[src/rtl/fetch_stage_if.sv]
// Instruction-memory request/response bus between the fetch stage (master) and imem (slave).
interface fetch_stage_if #(
  parameter int DPW = 32
);
  logic           imem_req;
  logic [DPW-1:0] imem_addr;
  logic           imem_gnt;
  logic           imem_rvalid;
  logic [DPW-1:0] imem_rdata;

  modport master (output imem_req, imem_addr, input imem_gnt, imem_rvalid, imem_rdata);
  modport slave  (input imem_req, imem_addr, output imem_gnt, imem_rvalid, imem_rdata);
endinterface

[src/rtl/fetch_stage.sv]
// RV32I fetch: owns PC, req/gnt/rvalid imem port, 2-entry fetch queue, IF/ID register; FETCH_PERF_EN adds a bubble counter.
// gnt -> instrD valid two edges later at best; in-flight + queued capped at 2, stallD holds IF/ID and stops pops.
module fetch_stage #(
  parameter int             DPW       = 32,
  parameter logic [DPW-1:0] RESET_PC  = '0,
  parameter logic [DPW-1:0] NOP_INSTR = DPW'(32'h0000_0013)
) (
  input  logic              clk,
  input  logic              arst,
  input  logic              stallD,
  input  logic              flushD,
  input  logic              branch_taken,
  input  logic [DPW-1:0]    branch_target,
  fetch_stage_if.master     imem,
  output logic [DPW-1:0]    instrD,
  output logic [DPW-1:0]    PCD,
  output logic              validD,
  output logic [31:0]       perf_bubble_cnt
);

  logic [DPW-1:0] pc_f;
  logic [1:0]     out_cnt;
  logic [1:0]     disc_cnt;

  logic [DPW-1:0] tag_pc [2];
  logic           tag_wp, tag_rp;

  logic [DPW-1:0] q_pc    [2];
  logic [DPW-1:0] q_instr [2];
  logic           q_wp, q_rp;
  logic [1:0]     q_cnt;

  logic [2:0] used;
  logic       grant, drop, accept, push, pop, q_empty;

  // Responses still owed to discard hold their credit until they drain, so the tag FIFO never overflows.
  assign used    = {1'b0, out_cnt} + {1'b0, disc_cnt} + {1'b0, q_cnt};
  assign q_empty = (q_cnt == 2'd0);

  assign imem.imem_req  = !arst && (used < 3'd2) && !branch_taken;
  assign imem.imem_addr = pc_f;

  assign grant  = imem.imem_req && imem.imem_gnt;
  assign drop   = imem.imem_rvalid && (disc_cnt != 2'd0);
  assign accept = imem.imem_rvalid && (disc_cnt == 2'd0);
  assign push   = accept && !branch_taken;
  assign pop    = !branch_taken && !flushD && !stallD && !q_empty;

  always_ff @(posedge clk) begin
    if (grant) tag_pc[tag_wp] <= pc_f;
    if (push) begin
      q_pc[q_wp]    <= tag_pc[tag_rp];
      q_instr[q_wp] <= imem.imem_rdata;
    end
  end

  always_ff @(posedge clk or posedge arst) begin
    if (arst) begin
      pc_f     <= RESET_PC;
      out_cnt  <= 2'd0;
      disc_cnt <= 2'd0;
      tag_wp   <= 1'b0;
      tag_rp   <= 1'b0;
      q_wp     <= 1'b0;
      q_rp     <= 1'b0;
      q_cnt    <= 2'd0;
      instrD   <= NOP_INSTR;
      PCD      <= '0;
      validD   <= 1'b0;
    end else begin
      if (grant)             tag_wp <= ~tag_wp;
      if (imem.imem_rvalid)  tag_rp <= ~tag_rp;

      if (branch_taken) begin
        pc_f     <= branch_target & ~DPW'(3);
        out_cnt  <= 2'd0;
        disc_cnt <= disc_cnt - {1'b0, drop} + out_cnt - {1'b0, accept};
        q_wp     <= 1'b0;
        q_rp     <= 1'b0;
        q_cnt    <= 2'd0;
      end else begin
        if (grant) pc_f <= pc_f + DPW'(4);
        out_cnt  <= out_cnt + {1'b0, grant} - {1'b0, accept};
        disc_cnt <= disc_cnt - {1'b0, drop};
        if (push) q_wp <= ~q_wp;
        if (pop)  q_rp <= ~q_rp;
        q_cnt    <= q_cnt + {1'b0, push} - {1'b0, pop};
      end

      if (flushD || branch_taken) begin
        instrD <= NOP_INSTR;
        PCD    <= '0;
        validD <= 1'b0;
      end else if (!stallD) begin
        if (!q_empty) begin
          instrD <= q_instr[q_rp];
          PCD    <= q_pc[q_rp];
          validD <= 1'b1;
        end else begin
          instrD <= NOP_INSTR;
          PCD    <= '0;
          validD <= 1'b0;
        end
      end
    end
  end

`ifdef FETCH_PERF_EN
  always_ff @(posedge clk or posedge arst) begin
    if (arst) begin
      perf_bubble_cnt <= '0;
    end else if (!flushD && !branch_taken && !stallD && q_empty && (perf_bubble_cnt != '1)) begin
      perf_bubble_cnt <= perf_bubble_cnt + 32'd1;
    end
  end
`else
  assign perf_bubble_cnt = '0;
`endif

endmodule

[src/flat_wrapper.sv]
// flat-port wrapper written by rule: the top's interface ports become plain ports
module fetch_stage_flat 
#(
  parameter int             DPW       = 32,
  parameter logic [DPW-1:0] RESET_PC  = '0,
  parameter logic [DPW-1:0] NOP_INSTR = DPW'(32'h0000_0013)
)
  (clk, arst, stallD, flushD, branch_taken, branch_target, instrD, PCD, validD, perf_bubble_cnt, imem_imem_req, imem_imem_addr, imem_imem_gnt, imem_imem_rvalid, imem_imem_rdata);
  fetch_stage_if #(.DPW(DPW)) imem_i ();
  input  logic clk;
  input  logic arst;
  input  logic stallD;
  input  logic flushD;
  input  logic branch_taken;
  input  logic [DPW-1:0] branch_target;
  output logic [DPW-1:0] instrD;
  output logic [DPW-1:0] PCD;
  output logic validD;
  output logic [31:0] perf_bubble_cnt;
  output wire logic [$bits(imem_i.imem_req)-1:0] imem_imem_req;
  output wire logic [$bits(imem_i.imem_addr)-1:0] imem_imem_addr;
  input wire logic [$bits(imem_i.imem_gnt)-1:0] imem_imem_gnt;
  input wire logic [$bits(imem_i.imem_rvalid)-1:0] imem_imem_rvalid;
  input wire logic [$bits(imem_i.imem_rdata)-1:0] imem_imem_rdata;
  assign imem_imem_req = imem_i.imem_req;
  assign imem_imem_addr = imem_i.imem_addr;
  assign imem_i.imem_gnt = imem_imem_gnt;
  assign imem_i.imem_rvalid = imem_imem_rvalid;
  assign imem_i.imem_rdata = imem_imem_rdata;
  fetch_stage #(.DPW(DPW), .RESET_PC(RESET_PC), .NOP_INSTR(NOP_INSTR)) u_core (.clk(clk), .arst(arst), .stallD(stallD), .flushD(flushD), .branch_taken(branch_taken), .branch_target(branch_target), .imem(imem_i), .instrD(instrD), .PCD(PCD), .validD(validD), .perf_bubble_cnt(perf_bubble_cnt));
endmodule
[config.mk]
export PLATFORM = asap7
export DESIGN_NAME = fetch_stage_flat
export DESIGN_NICKNAME = d
export VERILOG_FILES = /design/src/rtl/fetch_stage_if.sv /design/src/rtl/fetch_stage.sv /design/src/flat_wrapper.sv
export SDC_FILE = /design/constraint.sdc
export NUM_CORES = 1
export LEC_CHECK = 0
export ABC_AREA = 1
export BUFFER_PORTS_ARGS = -buffer_cell BUFx2_ASAP7_75t_R
export CORE_MARGIN = 2
export CORE_UTILIZATION = 46
export CORNER = TC
export DETAILED_ROUTE_END_ITERATION = 10
export PLACE_DENSITY = 0.77
export RECOVER_POWER = 100
export SKIP_CTS_REPAIR_TIMING = 1
export SLEW_MARGIN = 5
export SYNTH_ARGS = -nofsm -noshare
export SYNTH_HDL_FRONTEND = slang
export SYNTH_SLANG_ARGS = --single-unit
export TNS_END_PERCENT = 50
[constraint.sdc]
# times in ps, capacitances in fF
create_clock -name clk -period 850 [get_ports clk]
set_input_delay 42.5 -clock clk [delete_from_list [all_inputs] [get_ports clk]]
set_output_delay 42.5 -clock clk [all_outputs]
set_load 2 [all_outputs]
[asap7_excerpts/config.mk]
# Some lines of asap7/config.mk
# The design's config.mk overrides what is set with ?=.
export DONT_USE_CELLS          = *x1p*_ASAP7* *xp*_ASAP7*
export DONT_USE_CELLS          += SDF* ICG*
export PLACE_DENSITY ?= 0.60
export MIN_ROUTING_LAYER       ?= M2
export MIN_CLK_ROUTING_LAYER   ?= M4
export MAX_ROUTING_LAYER       ?= M7
[asap7_excerpts/tech.lef]
# Some lines of asap7/lef/asap7_tech_1x_201209.lef
LAYER M1
  TYPE ROUTING ;
  DIRECTION VERTICAL ;
  PITCH 0.036 ;
  WIDTH 0.018 ;
END M1
LAYER M2
  TYPE ROUTING ;
  DIRECTION HORIZONTAL ;
  WIDTH 0.018 ;
  PITCH 0.045 0.036 ;
END M2
LAYER M3
  TYPE ROUTING ;
  DIRECTION VERTICAL ;
  PITCH 0.036 ;
  WIDTH 0.018 ;
END M3
LAYER M4
  TYPE ROUTING ;
  DIRECTION HORIZONTAL ;
  PITCH 0.048 ;
  WIDTH 0.024 ;
END M4
LAYER M5
  TYPE ROUTING ;
  DIRECTION VERTICAL ;
  PITCH 0.048 ;
  WIDTH 0.024 ;
END M5
LAYER M6
  TYPE ROUTING ;
  DIRECTION HORIZONTAL ;
  PITCH 0.064 ;
  WIDTH 0.032 ;
END M6
LAYER M7
  TYPE ROUTING ;
  DIRECTION VERTICAL ;
  PITCH 0.064 ;
  WIDTH 0.032 ;
  TYPE ROUTING ;
  DIRECTION VERTICAL ;
END M7
# Some lines of asap7/lef/asap7sc7p5t_28_R_1x_220121a.lef
SITE asap7sc7p5t
  CLASS CORE ;
  SIZE 0.054 BY 0.270 ;
END asap7sc7p5t
[asap7_excerpts/setRC.tcl]
# Some lines of asap7/setRC.tcl
# Resistance in kohm and capacitance in fF, per um of wire. Final timing uses extracted values instead.
set_layer_rc -layer M2 -resistance 4.62311E-02 -capacitance 1.84542E-01
set_layer_rc -layer M3 -resistance 3.63251E-02 -capacitance 1.53955E-01
set_layer_rc -layer M4 -resistance 2.03083E-02 -capacitance 1.89434E-01
set_layer_rc -layer M5 -resistance 1.93005E-02 -capacitance 1.71593E-01
set_layer_rc -layer M6 -resistance 1.18619E-02 -capacitance 1.76146E-01
set_layer_rc -layer M7 -resistance 1.25311E-02 -capacitance 1.47030E-01
set_wire_rc -signal -resistance 3.23151E-02 -capacitance 1.73323E-01
set_wire_rc -clock -resistance 5.13971E-02 -capacitance 1.44549E-01
[asap7_excerpts/cells.lib]
/* Parts of the Liberty data used for synthesis and timing (excerpt, values as in the source).
   Cells: for some kinds of gate, the type with the most instances after synthesis of the first run.
   It also covers part of the worst setup path after synthesis of the first run. Some of that path's
   arcs have their delay table, with only the index points near the path's slews and loads. Where
   several tables fit an arc's edges, the slowest sets its delay; tables that set no delay on this
   path are left out. Units and nominal conditions, the same in each file, are given once.
   Everything else is left out. */
/* asap7/lib/NLDM/asap7sc7p5t_AO_RVT_TT_nldm_211120.lib.gz */
library (asap7sc7p5t_AO_RVT_TT_nldm_211120) {
  delay_model : table_lookup;
  capacitive_load_unit (1,ff);
  leakage_power_unit : "1pW";
  time_unit : "1ps";
  voltage_unit : "1V";
  nom_temperature : 25;
  nom_voltage : 0.7;
  operating_conditions (PVT_0P7V_25C) {
    process : 1;
    temperature : 25;
    voltage : 0.7;
  }
  cell (AO21x1_ASAP7_75t_R) {
    area : 0.08748;
    leakage_power () {
      value : 121.333;
    }
    pin (Y) {
      direction : output;
      function : "(A1 * A2) + (B)";
      max_capacitance : 46.08;
    }
    pin (A1) {
      direction : input;
      capacitance : 0.556025;
    }
    pin (A2) {
      direction : input;
      capacitance : 0.57002;
    }
    pin (B) {
      direction : input;
      capacitance : 0.570737;
    }
  }
}
/* asap7/lib/NLDM/asap7sc7p5t_OA_RVT_TT_nldm_211120.lib.gz */
library (asap7sc7p5t_OA_RVT_TT_nldm_211120) {
  lu_table_template (delay_template_7x7_x1) {
    variable_1 : input_net_transition;
    variable_2 : total_output_net_capacitance;
  }
  cell (OAI21x1_ASAP7_75t_R) {
    area : 0.11664;
    pin (Y) {
      direction : output;
      function : "(!A1 * !A2) + (!B)";
      max_capacitance : 46.08;
      timing () {
        related_pin : "A2";
        timing_sense : negative_unate;
        timing_type : combinational;
        cell_rise (delay_template_7x7_x1) {
          index_1 ("10, 20");
          index_2 ("0.72, 1.44");
          values ( \
            "11.6909, 14.5349", \
            "14.1583, 17.2087" \
          );
        }
      }
    }
    pin (A1) {
      direction : input;
      capacitance : 1.1124;
    }
    pin (A2) {
      direction : input;
      capacitance : 0.952497;
    }
    pin (B) {
      direction : input;
      capacitance : 1.25069;
    }
  }
}
/* asap7/lib/NLDM/asap7sc7p5t_SEQ_RVT_TT_nldm_220123.lib */
library (asap7sc7p5t_SEQ_RVT_TT_nldm_220123) {
  lu_table_template (delay_template_7x7) {
    variable_1 : input_net_transition;
    variable_2 : total_output_net_capacitance;
  }
  cell (DFFASRHQNx1_ASAP7_75t_R) {
    area : 0.37908;
    pin (QN) {
      direction : output;
      function : "IQN";
      max_capacitance : 46.08;
      timing () {
        related_pin : "CLK";
        timing_sense : non_unate;
        timing_type : rising_edge;
        cell_rise (delay_template_7x7) {
          index_1 ("5, 10, 20");
          index_2 ("1.44, 2.88, 5.76");
          values ( \
            "56.4726, 65.0016, 79.1087", \
            "58.1956, 66.7304, 80.8384", \
            "61.5683, 70.0939, 84.197" \
          );
        }
      }
    }
    pin (CLK) {
      direction : input;
      capacitance : 0.462899;
    }
    pin (D) {
      direction : input;
      capacitance : 0.561679;
    }
    pin (RESETN) {
      direction : input;
      capacitance : 0.73979;
    }
    pin (SETN) {
      direction : input;
      capacitance : 1.07945;
    }
    ff (IQN,IQNN) {
      clear : "!SETN";
      clocked_on : "CLK";
      next_state : "!D";
      preset : "!RESETN";
    }
  }
  cell (DFFHQNx1_ASAP7_75t_R) {
    area : 0.2916;
    leakage_power () {
      value : 229.737;
    }
    pin (QN) {
      direction : output;
      function : "IQN";
      max_capacitance : 46.08;
    }
    pin (CLK) {
      direction : input;
      capacitance : 0.474736;
    }
    pin (D) {
      direction : input;
      capacitance : 0.558822;
    }
    ff (IQN,IQNN) {
      clocked_on : "CLK";
      next_state : "!D";
    }
  }
}
/* asap7/lib/NLDM/asap7sc7p5t_SIMPLE_RVT_TT_nldm_211120.lib.gz */
library (asap7sc7p5t_SIMPLE_RVT_TT_nldm_211120) {
  lu_table_template (delay_template_7x7_x1) {
    variable_1 : input_net_transition;
    variable_2 : total_output_net_capacitance;
  }
  cell (NAND3x1_ASAP7_75t_R) {
    area : 0.16038;
    pin (Y) {
      direction : output;
      function : "(!A) + (!B) + (!C)";
      max_capacitance : 46.08;
      timing () {
        related_pin : "A";
        timing_sense : negative_unate;
        timing_type : combinational;
        cell_rise (delay_template_7x7_x1) {
          index_1 ("20, 40, 80");
          index_2 ("2.88, 5.76");
          values ( \
            "23.9237, 35.6687", \
            "31.2752, 42.906", \
            "42.4809, 57.1738" \
          );
        }
      }
    }
    pin (A) {
      direction : input;
      capacitance : 1.29358;
    }
    pin (B) {
      direction : input;
      capacitance : 1.26033;
    }
    pin (C) {
      direction : input;
      capacitance : 1.208;
    }
  }
  cell (NAND3x2_ASAP7_75t_R) {
    area : 0.2916;
    pin (Y) {
      direction : output;
      function : "(!A) + (!B) + (!C)";
      max_capacitance : 92.16;
      timing () {
        related_pin : "A";
        timing_sense : negative_unate;
        timing_type : combinational;
        cell_rise (delay_template_7x7_x1) {
          index_1 ("10, 20, 40, 80");
          index_2 ("2.88, 5.76, 11.52");
          values ( \
            "14.8976, 20.9829, 32.7412", \
            "18.3944, 24.4955, 36.3726", \
            "24.3837, 31.6093, 43.3951", \
            "33.1407, 42.8769, 57.9245" \
          );
        }
      }
    }
    pin (A) {
      direction : input;
      capacitance : 2.64384;
    }
    pin (B) {
      direction : input;
      capacitance : 2.58437;
    }
    pin (C) {
      direction : input;
      capacitance : 2.38467;
    }
  }
  cell (NOR2x1_ASAP7_75t_R) {
    area : 0.08748;
    leakage_power () {
      value : 82.0628;
    }
    pin (Y) {
      direction : output;
      function : "(!A * !B)";
      max_capacitance : 46.08;
    }
    pin (A) {
      direction : input;
      capacitance : 1.00136;
    }
    pin (B) {
      direction : input;
      capacitance : 1.01718;
    }
  }
  cell (NOR2x2_ASAP7_75t_R) {
    area : 0.1458;
    pin (Y) {
      direction : output;
      function : "(!A * !B)";
      max_capacitance : 92.16;
      timing () {
        related_pin : "B";
        timing_sense : negative_unate;
        timing_type : combinational;
        cell_fall (delay_template_7x7_x1) {
          index_1 ("20, 40, 80");
          index_2 ("2.88, 5.76, 11.52, 23.04");
          values ( \
            "14.945, 20.0166, 29.4381, 48.2054", \
            "19.7415, 26.3428, 36.6075, 55.2911", \
            "26.1443, 35.2838, 48.8873, 69.9344" \
          );
        }
      }
    }
    pin (A) {
      direction : input;
      capacitance : 1.93079;
    }
    pin (B) {
      direction : input;
      capacitance : 2.05083;
    }
  }
  cell (XOR2x2_ASAP7_75t_R) {
    area : 0.16038;
    pin (Y) {
      direction : output;
      function : "(A * !B) + (!A * B)";
      max_capacitance : 92.16;
      timing () {
        related_pin : "A";
        timing_sense : positive_unate;
        timing_type : combinational;
        when : "!B";
        cell_fall (delay_template_7x7_x1) {
          index_1 ("20, 40, 80");
          index_2 ("1.44, 2.88");
          values ( \
            "30.7629, 34.3756", \
            "37.2892, 40.904", \
            "47.2866, 51.0769" \
          );
        }
      }
    }
    pin (A) {
      direction : input;
      capacitance : 0.920837;
    }
    pin (B) {
      direction : input;
      capacitance : 0.972031;
    }
  }
}
# Yosys cells after proc, flatten, opt, wreduce, memory -nomap -nowiden

Memory sizes are Yosys's and may differ from the RTL's.
Index checks and enable logic that the tools add are counted.

Register bits after elaboration: 107
Bits in writable memories: 192
Output and inout port bits: 130
Logic and storage cells: 73
Memories: 3

Memory list:

| memory         | depth | width | read ports | clocked after Yosys merged registers in | wr ports | RTL line          | text |
|---|---|---|---|---|---|---|---|
| u_core.q_instr | 2     | 32    | 1          | 0                                       | 1        | fetch_stage.sv:29 | `logic [DPW-1:0] q_instr [2];` |
| u_core.q_pc    | 2     | 32    | 1          | 0                                       | 1        | fetch_stage.sv:28 | `logic [DPW-1:0] q_pc [2];` |
| u_core.tag_pc  | 2     | 32    | 1          | 0                                       | 1        | fetch_stage.sv:25 | `logic [DPW-1:0] tag_pc [2];` |

Add/sub/neg operators: 10
$lt $le $gt $ge: 1
Equality and inequality tests: 1
Muxes and demuxes: 22
Bitwise gates (word level): 4
Reduce and logical (&&, ||, !) cells: 21

Operator list:

| kind                  | count |
|---|---|
| $mux 32               | 8 |
| $add 32x3->32 const B | 1 |
| $mux 1                | 11 |
| $logic_and 1x1->1     | 9 |
| $reduce_bool 2->1     | 4 |
| $sub 2x1->2           | 4 |
| $mux 2                | 3 |
| $logic_not 1->1       | 5 |
| $add 2x1->2           | 2 |
| $logic_not 2->1       | 2 |
| $not 1->1             | 4 |
| $add 2x2->3           | 1 |
| $add 3x2->3           | 1 |
| $lt 3x2->1 const B    | 1 |
| $add 2x2->2           | 1 |
| $ne 2x1->1 const B    | 1 |
| $logic_or 1x1->1      | 1 |

# Logic depth before layout (Yosys ltp)

Gate-level depths: netlist of the first run.

Word-level depth: 9
Gate-level depth with buffers: 10

# Worst setup path after synthesis of the first run

No wires, ideal clock.

Kind: reg-to-reg
Start: register u_core.pc_f[2] (netlist: u_core.imem.imem_addr[2])
End: register u_core.pc_f[22] (netlist: u_core.imem.imem_addr[22])
Data arrival time: 278.2 ps
Data required time: 822.4 ps
Path slack: 544.2 ps
Stages on the path, launching flop included: 8
Buffers on the path: 0
Clock period less this slack: 305.8 ps
Cell sequence: DFFASRHQNx1 -> NOR2x2 -> NAND3x1 -> NOR2x2 -> NAND3x2 -> NOR2x2 -> XOR2x2 -> OAI21x1

Cells in the longest elaborated chain, start to end: 3

Ends and longest elaborated chain:

| item                   | RTL line          | text |
|---|---|---|
| from (decl)            | fetch_stage.sv:21 | `logic [DPW-1:0] pc_f;` |
| from (signal assigned) | fetch_stage.sv:75 | `pc_f <= branch_target & ~DPW'(3);` |
| from (signal assigned) | fetch_stage.sv:82 | `if (grant) pc_f <= pc_f + DPW'(4);` |
| $add 32x3->32          | fetch_stage.sv:82 |  |
| $mux 32                | fetch_stage.sv:82 |  |
| $mux 32                | fetch_stage.sv:74 | `if (branch_taken) begin` |

Every way passes these cells. The select of a mux whose other input is x is not followed.
A chain may end at the register's enable or synchronous reset.

# Final worst setup path of the first run

Start: register u_core.out_cnt[0]
End: register u_core.pc_f[5] (netlist: u_core.imem.imem_addr[5])

Cells in the longest elaborated chain, start to end: 7

Ends and longest elaborated chain:

| item                           | RTL line          | text |
|---|---|---|
| from (decl)                    | fetch_stage.sv:22 | `logic [1:0] out_cnt;` |
| from (signal assigned)         | fetch_stage.sv:83 | `out_cnt <= out_cnt + {1'b0, grant} - {1'b0, accept};` |
| $add 2x2->3                    | fetch_stage.sv:37 | `assign used = {1'b0, out_cnt} + {1'b0, disc_cnt} + {1'b0, q_cnt};` |
| $add 3x2->3                    | fetch_stage.sv:37 |  |
| $lt 3x2->1                     | fetch_stage.sv:40 | `assign imem.imem_req = !arst && (used < 3'd2) && !branch_taken;` |
| $logic_and 1x1->1 (2 in a row) | fetch_stage.sv:40 |  |
| $logic_and 1x1->1              | fetch_stage.sv:43 | `assign grant = imem.imem_req && imem.imem_gnt;` |
| $reduce_bool 2->1 (no line)    | -                 |  |

Every way passes these cells.

# Cells and area after synthesis of the first run, for the excerpt's cell types

Cells by type:

| library cell     | count | area (µm²) |
|---|---|---|
| NOR2x1           | 205   | 17.933 |
| AO21x1           | 192   | 16.796 |
| DFFHQNx1         | 184   | 53.654 |
| DFFASRHQNx1      | 103   | 39.045 |
| OAI21x1          | 36    | 4.199 |
| XOR2x2           | 20    | 3.208 |
| NAND3x1          | 8     | 1.283 |
| NOR2x2           | 6     | 0.875 |
| NAND3x2          | 1     | 0.292 |
| other types (25) | 672   | 54.588 |
| all cells        | 1,427 | 191.873 |

# Cell delays on the worst setup path before layout of the first run

No wires, ideal clock.

Kind: reg-to-reg
Clock arrival at the launching flip-flop: 0.0 ps

Arcs:

| library cell | pins      | edge in and out | input slew (ps) | output load (fF) | arc delay (ps) |
|---|---|---|---|---|---|
| DFFASRHQNx1  | CLK -> QN | rise -> rise    | 0.0             | 5.64             | 76.8 |
| NOR2x2       | A -> Y    | rise -> fall    | 62.2            | 3.72             | 28.1 |
| NAND3x1      | A -> Y    | fall -> rise    | 29.4            | 3.91             | 31.6 |
| NOR2x2       | B -> Y    | rise -> fall    | 49.0            | 5.45             | 27.6 |
| NAND3x2      | A -> Y    | fall -> rise    | 30.0            | 7.54             | 31.7 |
| NOR2x2       | B -> Y    | rise -> fall    | 47.0            | 9.39             | 34.7 |
| XOR2x2       | A -> Y    | fall -> fall    | 41.3            | 0.95             | 36.4 |
| OAI21x1      | A2 -> Y   | fall -> rise    | 10.8            | 0.56             | 11.3 |

Data arrival time: 278.2 ps
Data required time: 822.4 ps
Path slack: 544.2 ps

==> impl_metrics.env, run 1 <==
export IMPL_synth_ff_type="DFFHQNx1"
export IMPL_synthDistinctLibCells=34
export IMPL_p_per_area_nw_per_um2=7210
export IMPL_slew_viol_final=330
export IMPL_grt_max_degree=125
export IMPL_rsz0062_at_grt="no"
export IMPL_hp_start="branch_target[5]"
export IMPL_hold_violations=0
export IMPL_htree_num_levels=2
export IMPL_synth_seq_area_share=0.483
export IMPL_p_leak_nw=168
export IMPL_coreArea_um2=412
export IMPL_r2r_start="u_core.out_cnt[0]$_DFF_PP0_"
export IMPL_max_clock_path_buffers=3
export IMPL_slew_headroom=-0.873
export IMPL_synthArstFlopShare=0.359
export IMPL_drt_first_pass_iters=5
export IMPL_ys_top_cells_by_area="DFFHQNx1 28%, DFFASRHQNx1 20%, NOR2x1 9.3%"
export IMPL_die_area_um2=596
export IMPL_hold_depth=5
export IMPL_ys_seq_elements=287
export IMPL_postRouteAntennaNets=0
export IMPL_crit_path_cell_trace="MAJx2 -> INVx1 -> NOR2x2 -> NOR2x1 -> AND2x2 -> NOR2x1 -> INVx1 -> NAND2x1 -> OAI21x1"
export IMPL_status="finished, violations left"
export IMPL_n_antenna_cell=0
export IMPL_fin_total_pwr_mw=1.65
export IMPL_fmax_ghz=1.66
export IMPL_tns_ps=0
export IMPL_synthCells=1427
export IMPL_io_buffer_count=162
export IMPL_critPathCaptureType="flip-flop"
export IMPL_slowest_stage="NOR2x1"
export IMPL_skew_ps=7.42
export IMPL_vias_per_cell=6.49
export IMPL_die_y_um=24.4
export IMPL_routedWlPerCell_um=1.93
export IMPL_synth_most_common_cell="NOR2x1"
export IMPL_placementRows=75
export IMPL_final_setup_viol_count=0
export IMPL_fin_nets=1928
export IMPL_grt_pass1_wl_um=5860
export IMPL_rr_worst_depth=9
export IMPL_syn_avg_cell_area_um2=0.134
export IMPL_syn2layout_area_growth_pct=19.4
export IMPL_crit_required_ps=918
export IMPL_ios=201
export IMPL_numClockSinks=287
export IMPL_overflow=0
export IMPL_whs_endpoint="u_core.imem.imem_addr[5]$_DFFE_PP0P_"
export IMPL_clk_latency_ps=96
export IMPL_grt_pass1_vias=11400
export IMPL_cts_root_buf="BUFx4"
export IMPL_grt_use_total=0.0744
export IMPL_initial_core_util=0.465
export IMPL_worstSetupPathType="flip-flop to flip-flop"
export IMPL_min_path_type="input port to flip-flop"
export IMPL_finalCriticalPeriod_ps=602
export IMPL_drv_cap=2
export IMPL_totalWireLength_um=3930
export IMPL_synthesis_area_um2=192
export IMPL_yosys_top_cells_count="205 x NOR2x1, 192 x AO21x1, 184 x DFFHQNx1"
export IMPL_drc_errors=0
export IMPL_place_congestion=0.519
export IMPL_die_x_um=24.4
export IMPL_drtIter0Drc=246
export IMPL_startpoint_type="flip-flop"
export IMPL_synth_largest_area_cell="DFFHQNx1"
export IMPL_drive_above_1_share=0.302
export IMPL_numCtsBuffers=36
export IMPL_num_vias=13200
export IMPL_ir_drop_mv=2.66
export IMPL_post_route_period_util=0.709
export IMPL_cts_tree="built"
export IMPL_post_dp_hpwl_um=2450
export IMPL_tightestPinTransition_ps=599
export IMPL_slowest_delay_ps=130
export IMPL_cp_data_arrival_time_ps=670
export IMPL_yosys_warnings=1
export IMPL_clk_pin_slew_ps=15
export IMPL_r2r_slack_ps=248
export IMPL_violations="capacitance limit, slew limit"
export IMPL_reg2reg_to="u_core.imem.imem_addr[5]$_DFFE_PP0P_"
export IMPL_synth_top_area_share=0.280
export IMPL_crit_fanout=27
cells by family (layout without fill, tap and decap cells):
family                     Yosys count  in the layout  share of synthesized area
and+or+nand+nor                    447            447                      0.211
buffers and inverters              287            608                     0.0872
adders and majority gates            1              1                   0.000684
AOI/OAI and AO/OA                  381            381                      0.199
xor gates and xnor gates            22             22                     0.0184
DFF                                287            287                      0.483
other                                2            139                   0.000456
worst max-delay path, delay by kind of cell, from the launching register on:
kind / cells / cell delay, ps
adder cells (fa/ha/maj): 1 / 43
buffers and inverters: 2 / 145
AND/OR/NAND/NOR: 5 / 274
flip-flops: 1 / 77
AO/OA/AOI/OAI: 1 / 13
per-layer routing:
metal  vias up  wire, um  share of wire  GRT usage
M1        5279         -              -          -
M2        7054      1500           0.38      0.173
M3         704      1870           0.48      0.146
M4         164       399           0.10     0.0254
M5           0       163          0.041     0.0186
M6           0         0              0          0
M7           -         0              0          0
flip-flops by register name, summed over array words and instances, names as in the netlist:
| signal | cells |
|---|---|
| u_core.validD | 1 |
| u_core.q_pc | 60 |
| u_core.instrD | 32 |
| u_core.q_rp | 1 |
| u_core.tag_pc | 60 |
| u_core.q_wp | 1 |
| u_core.q_instr | 64 |
| u_core.imem.imem_addr | 30 |
| u_core.tag_wp | 1 |
| u_core.PCD | 30 |
| u_core.tag_rp | 1 |
| u_core.out_cnt | 2 |
| u_core.disc_cnt | 2 |
| u_core.q_cnt | 2 |
worst max-delay path by stage:
| stage | start | endpoint | slack, ps | cells after the start |
|---|---|---|---|---|
| after global placement | branch_taken | u_core.tag_pc[1][28]$_DFFE_PP_ | 390 | 9 |
| after global routing | u_core.out_cnt[0]$_DFF_PP0_ | u_core.imem.imem_addr[5]$_DFFE_PP0P_ | 217 | 9 |
| final | u_core.out_cnt[0]$_DFF_PP0_ | u_core.imem.imem_addr[5]$_DFFE_PP0P_ | 248 | 9 |
| after detailed placement | branch_taken | u_core.tag_pc[1][25]$_DFFE_PP_ | 389 | 9 |
| after floorplan | arst | u_core.instrD[0]$_DFFE_PP1P_ | 411 | 1 |
| after CTS | u_core.out_cnt[0]$_DFF_PP0_ | u_core.tag_pc[1][24]$_DFFE_PP_ | 419 | 9 |
power breakdown:
part,internal [mW],switching (mW)
Clock,0.193,0.143
Sequential,0.625,0.120
Combinational,0.313,0.259
per-stage QoR:
stage | util | instances | setup slack [ps] | area (um^2) | hold slack [ps]
2_1_floorplan | - | 1564 | 411 | 198 | 47.7
3_3_place_gp | 0.499 | 1766 | 390 | 206 | 58.6
3_5_place_dp | 0.499 | 1766 | 389 | 206 | 58.7
4_1_cts | 0.521 | 1832 | 419 | 215 | -39.1
5_1_grt | 0.556 | 2035 | 217 | 229 | 1.83
6_report | 0.556 | 2035 | 248 | 229 | 6.94
cells in the final DEF (no fill, tap or decap), types with 2 or more instances in the layout:
cell,synthesis,final
OR4x1,3,3
NOR2x2,6,4
XOR2x2,20,20
AO32x1,59,59
INVx3,0,3
OAI21x1,36,36
DFFHQNx1,184,184
AOI22x1,9,9
NAND2x1,174,175
OA21x2,66,66
BUFx2,108,390
DFFASRHQNx1,103,103
BUFx10,0,4
AOI21x1,19,19
TIEHIx1,1,103
AND2x2,30,31
INVx1,162,166
AND3x1,13,13
BUFx4f,0,3
BUFx8,0,34
NOR2x1,205,207
XNOR2x2,2,2
BUFx4,0,6
TIELOx1,1,36
AO21x1,192,192
NAND3x1,8,8
area by class of cell:
class | instances | area (um^2)
Inverter | 167 | 7.32
Tie cell | 139 | 6.08
Fill cell | 2141 | 183
Multi-Input combinational cell | 851 | 82.1
Tap cell | 150 | 4.37
Clock inverter | 3 | 0.219
Sequential cell | 287 | 92.7
Clock buffer | 63 | 8.89
Timing Repair Buffer | 375 | 27.4
Power figures use the tool's default switching activity.
==> inputs of run 2 (changes only) <==
Settings changed: ABC_AREA 1 to 0, PLACE_DENSITY 0.77 to 0.79.
Clock period 850 ps to 510 ps, I/O delays scaled along.
==> impl_metrics.env, run 2 <==
export IMPL_status="finished, violations left"
export IMPL_violations="capacitance limit, slew limit"
export IMPL_grt_pass1_vias=11500
export IMPL_ys_seq_elements=287
export IMPL_layout_common_cells="459 x BUFx2, 258 x AO21x1, 184 x DFFHQNx1"
export IMPL_largest_register_ffs=64
export IMPL_placementRows=74
export IMPL_routedWlPerCell_um=2.07
export IMPL_slowest_delay_ps=82
export IMPL_clk_latency_ps=100
export IMPL_tns_ps=0
export IMPL_drv_cap=1
export IMPL_p_per_area_nw_per_um2=12500
export IMPL_skew_ps=7.95
export IMPL_vias_per_cell=6.80
export IMPL_fin_nets=1939
export IMPL_post_dp_hpwl_um=2590
export IMPL_wl_m4_um=492
export IMPL_final_common_cell="BUFx2"
export IMPL_wl_m2_um=1540
export IMPL_regMostFlops="u_core.q_instr"
export IMPL_hold_violations=0
export IMPL_yosys_top_cells_count="259 x AO21x1, 184 x DFFHQNx1, 144 x INVx1"
export IMPL_post_route_period_util=0.880
export IMPL_totalWireLength_um=4230
export IMPL_slowest_stage="DFFASRHQNx1"
export IMPL_clk_pin_slew_ps=16
export IMPL_reg_top3="u_core.q_instr x64, u_core.q_pc x60, u_core.tag_pc x60"
export IMPL_ios=201
export IMPL_max_clock_path_buffers=3
export IMPL_coreArea_um2=401
export IMPL_grt_max_degree=66
export IMPL_cts_root_buf="BUFx4"
export IMPL_synthesis_area_um2=187
export IMPL_place_congestion=0.550
export IMPL_worstSetupPathType="flip-flop to flip-flop"
export IMPL_numClockSinks=287
export IMPL_fmax_ghz=2.23
export IMPL_syn_avg_cell_area_um2=0.137
export IMPL_synth_seq_area_share=0.496
export IMPL_rsz0062_at_grt="no"
export IMPL_numCtsBuffers=36
export IMPL_tightestPinTransition_ps=506
export IMPL_die_x_um=24.2
export IMPL_grt_pass1_wl_um=5930
export IMPL_fin_total_pwr_mw=2.89
export IMPL_die_area_um2=583
export IMPL_initial_core_util=0.466
export IMPL_synthDistinctLibCells=33
export IMPL_placed_cell_area_um2=202
export IMPL_final_area_um2=231
export IMPL_top_layer_used="M5"
export IMPL_crit_fanout=41
export IMPL_syn2layout_area_growth_pct=23.8
export IMPL_finalCriticalPeriod_ps=449
export IMPL_crit_path_cell_trace="MAJx2 -> AND4x1 -> OA21x2 -> BUFx10 -> BUFx2 -> AND4x1 -> AO221x1 -> BUFx2"
export IMPL_synth_most_common_cell="AO21x1"
export IMPL_slew_headroom=-0.580
export IMPL_synth_largest_area_cell="DFFHQNx1"
export IMPL_slew_viol_final=116
export IMPL_synthCells=1366
export IMPL_setup_slack_ps=61.1
export IMPL_place_ws_ps=108
export IMPL_crit_required_ps=591
export IMPL_synth_top_area_share=0.287
export IMPL_cp_data_arrival_time_ps=530
export IMPL_drt_first_pass_iters=4
export IMPL_htree_num_levels=2
export IMPL_die_y_um=24.2
export IMPL_yosys_warnings=1
export IMPL_n_antenna_cell=0
export IMPL_cts_tree="built"
export IMPL_drc_errors=0
export IMPL_wl_m3_um=1990
export IMPL_critPathCaptureType="flip-flop"
export IMPL_postRouteAntennaNets=0
export IMPL_overflow=0
export IMPL_io_buffer_count=162
export IMPL_grt_use_total=0.0760
export IMPL_final_setup_viol_count=0
export IMPL_ir_drop_mv=3.09
export IMPL_drtIter0Drc=409
export IMPL_min_path_type="input port to flip-flop"
export IMPL_startpoint_type="flip-flop"
export IMPL_p_leak_nw=173
export IMPL_drive_above_1_share=0.378
export IMPL_synthArstFlopShare=0.359
export IMPL_num_vias=13900
export IMPL_cp_num_buf_inv=3
export IMPL_critical_path_top_delay_family="buffers and inverters"
export IMPL_synth_ff_type="DFFHQNx1"
export IMPL_ys_top_cells_by_area="DFFHQNx1 29%, DFFASRHQNx1 21%, AO21x1 12%"
==> run 2: worst reg2reg max path: stages (launching register included) <==
cell and delay (ps):
DFFASRHQNx1 82, MAJx2 41, AND4x1 44, OA21x2 70, BUFx10 54, BUFx2 57
AND4x1 42, AO221x1 21, BUFx2 19
==> run 2: area by class of cell <==
type	count	area (um^2)
Multi-Input combinational cell	803	78.3
Sequential cell	287	92.7
Fill cell	1913	170
Tie cell	139	6.08
Timing Repair Buffer	457	33.9
Tap cell	148	4.32
Inverter	144	6.31
Clock buffer	62	9.21
Clock inverter	4	0.569
==> run 2: logic make-up (layout without fill, tap and decap cells) <==
| logic type | Yosys count | in the layout | share of synthesized area |
|---|---|---|---|
| xor+xnor | 11 | 11 | 0.00952 |
| fa+ha+maj | 1 | 1 | 0.000702 |
| flops | 287 | 287 | 0.496 |
| buf+inv | 274 | 667 | 0.0844 |
| compound gates | 459 | 459 | 0.251 |
| simple gates | 332 | 332 | 0.158 |
| other cells | 2 | 139 | 0.000468 |
==> run 2: per-layer routing <==
metal  up-vias  global-route usage
M1        5370                   -
M2        7407               0.178
M3         932               0.141
M4         180              0.0314
M5           0              0.0235
M6           0                   0
M7           -                   0
==> run 2: through the flow <==
step                hold slack, ps  utilization  cells
floorplan                     33.7            -   1503
finish                        7.19        0.577   2044
detailed placement            52.1        0.503   1703
CTS                          -57.5        0.528   1769
global route                  1.55        0.577   2044
global placement              51.8        0.503   1703
==> run 2: where the power goes <==
group	switching, mW	internal (mW)	total [mW]
Sequential	0.176	1.05	1.22
Combinational	0.462	0.624	1.09
Clock	0.243	0.338	0.581
==> run 2: path summary, 6_finish.rpt <==
path	end	cells past startpoint	start	slack (ps)
max	u_core.imem.imem_addr[30]$_DFFE_PP0P_	8	u_core.out_cnt[0]$_DFF_PP0_	61
min	u_core.disc_cnt[1]$_DFF_PP0_	5	imem_imem_rvalid	7
max reg2reg	u_core.imem.imem_addr[30]$_DFFE_PP0P_	8	u_core.out_cnt[0]$_DFF_PP0_	61
min reg2reg	u_core.PCD[15]$_DFFE_PP0P_	1	u_core.PCD[15]$_DFFE_PP0P_	57
max in group asynchronous	u_core.imem.imem_addr[8]$_DFFE_PP0P_	6	arst	203
min in group asynchronous	u_core.PCD[23]$_DFFE_PP0P_	5	arst	112
==> inputs of run 3 (changes only) <==
Settings changed: HOLD_SLACK_MARGIN set to 15.0.
==> impl_metrics.env, run 3 (same netlist as run 2, synthesis figures left out) <==
export IMPL_fmax_ghz=2.20
export IMPL_initial_core_util=0.466
export IMPL_final_cells=2107
export IMPL_worstSetupPathType="flip-flop to flip-flop"
export IMPL_reg_top3="u_core.q_instr x64, u_core.q_pc x60, u_core.tag_pc x60"
export IMPL_final_core_util=0.588
export IMPL_grt_use_total=0.0760
export IMPL_startpoint_type="flip-flop"
export IMPL_htree_num_levels=2
export IMPL_syn2layout_area_growth_pct=26.3
export IMPL_cp_data_arrival_time_ps=537
export IMPL_max_clock_path_buffers=3
export IMPL_coreArea_um2=401
export IMPL_rsz0062_at_grt="no"
export IMPL_place_congestion=0.550
export IMPL_critical_path_top_delay_family="buffers and inverters"
export IMPL_hp_start="imem_imem_rdata[18]"
export IMPL_power_frac_seq=0.421
export IMPL_overflow=0
export IMPL_final_common_cell="BUFx2"
export IMPL_slowest_stage="DFFASRHQNx1"
export IMPL_die_y_um=24.2
export IMPL_fin_nets=2002
export IMPL_n_antenna_cell=0
export IMPL_dp_cells=1703
export IMPL_drv_cap=0
export IMPL_violations="slew limit"
export IMPL_cp_num_buf_inv=4
export IMPL_whs_endpoint="u_core.q_instr[1][18]$_DFFE_PP_"
export IMPL_r2r_start="u_core.out_cnt[0]$_DFF_PP0_"
export IMPL_ir_drop_mv=3.31
export IMPL_sw_frac_of_total=0.305
export IMPL_grt_pass1_wl_um=5930
export IMPL_grt_max_degree=66
export IMPL_setup_slack_ps=55.3
export IMPL_numCtsBuffers=36
export IMPL_drtIter0Drc=397
export IMPL_crit_path_cell_trace="MAJx2 -> AND4x1 -> OA21x2 -> BUFx10 -> BUFx2 -> AO32x1 -> BUFx2 -> AO21x1 -> BUFx2"
export IMPL_min_path_type="input port to flip-flop"
export IMPL_routedWlPerCell_um=2.05
export IMPL_num_vias=14200
export IMPL_io_buffer_count=162
export IMPL_p_per_area_nw_per_um2=12300
export IMPL_place_ws_ps=108
export IMPL_crit_required_ps=592
export IMPL_vias_per_cell=6.72
export IMPL_placementRows=74
export IMPL_numClockSinks=287
export IMPL_slew_headroom=-0.339
export IMPL_p_leak_nw=178
export IMPL_drt_first_pass_iters=4
export IMPL_drc_errors=0
export IMPL_post_route_period_util=0.892
export IMPL_hold_depth=6
export IMPL_clk_pin_slew_ps=17
export IMPL_hold_ws_ps=20.8
export IMPL_path_common_cell="BUFx2"
export IMPL_final_setup_viol_count=0
export IMPL_rr_worst_depth=9
export IMPL_die_x_um=24.2
export IMPL_tightestPinTransition_ps=428
export IMPL_placed_cell_area_um2=202
export IMPL_skew_ps=8.08
export IMPL_fin_total_pwr_mw=2.91
export IMPL_cts_root_buf="BUFx4"
export IMPL_clk_latency_ps=99
export IMPL_p_int_mw=2.02
export IMPL_largest_register_ffs=64
export IMPL_slew_viol_final=66
export IMPL_final_area_um2=236
export IMPL_regMostFlops="u_core.q_instr"
export IMPL_r2r_slack_ps=55
export IMPL_tns_ps=0
export IMPL_slowest_delay_ps=82
export IMPL_post_dp_hpwl_um=2590
export IMPL_finalCriticalPeriod_ps=455
export IMPL_cts_tree="built"
export IMPL_layout_common_cells="522 x BUFx2, 258 x AO21x1, 184 x DFFHQNx1"
export IMPL_critPathCaptureType="flip-flop"
export IMPL_drive_above_1_share=0.398
export IMPL_crit_fanout=41
export IMPL_die_area_um2=583
export IMPL_pwr_share_comb=0.379
export IMPL_grt_pass1_vias=11500
export IMPL_totalWireLength_um=4320
export IMPL_ios=201
export IMPL_status="finished, violations left"
export IMPL_hold_violations=0
export IMPL_reg2reg_to="u_core.imem.imem_addr[29]$_DFFE_PP0P_"
export IMPL_p_clk_frac=0.200
export IMPL_switchingPower_mw=0.887
export IMPL_postRouteAntennaNets=0
==> run 3: worst reg2reg max path, stage delays in order, from the launching register on <==
cell and delay, ps:
DFFASRHQNx1 82, MAJx2 41, AND4x1 45, OA21x2 70, BUFx10 54, BUFx2 60, AO32x1 34, BUFx2 19
AO21x1 14, BUFx2 17
==> run 3: how the worst max path moves through the flow <==
| stage | from | to | slack [ps] | cells past startpoint |
|---|---|---|---|---|
| floorplan | arst | u_core.instrD[0]$_DFFE_PP1P_ | 88 | 1 |
| global placement | u_core.out_cnt[0]$_DFF_PP0_ | u_core.tag_pc[1][27]$_DFFE_PP_ | 112 | 6 |
| detailed placement | u_core.out_cnt[0]$_DFF_PP0_ | u_core.tag_pc[1][24]$_DFFE_PP_ | 108 | 6 |
| CTS | u_core.out_cnt[0]$_DFF_PP0_ | u_core.imem.imem_addr[30]$_DFFE_PP0P_ | 107 | 7 |
| global route | u_core.out_cnt[0]$_DFF_PP0_ | u_core.imem.imem_addr[29]$_DFFE_PP0P_ | 45 | 9 |
| finish | u_core.out_cnt[0]$_DFF_PP0_ | u_core.imem.imem_addr[29]$_DFFE_PP0P_ | 55 | 9 |
==> run 3: power by group through the flow <==
stage	sequential, mW	combinational (mW)	clock, mW
2_1_floorplan	1.22	0.919	0
3_3_place_gp	1.24	0.980	0
3_5_place_dp	1.24	0.993	0
4_1_cts	1.22	0.998	0.586
5_1_grt	1.24	1.16	0.608
6_report	1.22	1.10	0.581
==> run 3: area by class of cell <==
class / instances / area, um^2
clock buffer: 62 / 9.21
clock inverter: 4 / 0.569
fill: 1843 / 165
inverter: 144 / 6.31
multi-input combinational: 803 / 78.3
sequential: 287 / 92.7
tap: 148 / 4.32
tie: 139 / 6.08
timing repair buffer: 520 / 38.5
==> run 3: metal layers <==
metal / up-vias / part of all wire / wire length, um / global-route usage
M7: - / 0 / 0 / 0
M6: 0 / 0 / 0 / 0
M5: 0 / 0.041 / 177 / 0.0235
M4: 148 / 0.12 / 516 / 0.0314
M3: 958 / 0.48 / 2080 / 0.141
M2: 7554 / 0.36 / 1550 / 0.178
M1: 5495 / - / - / -
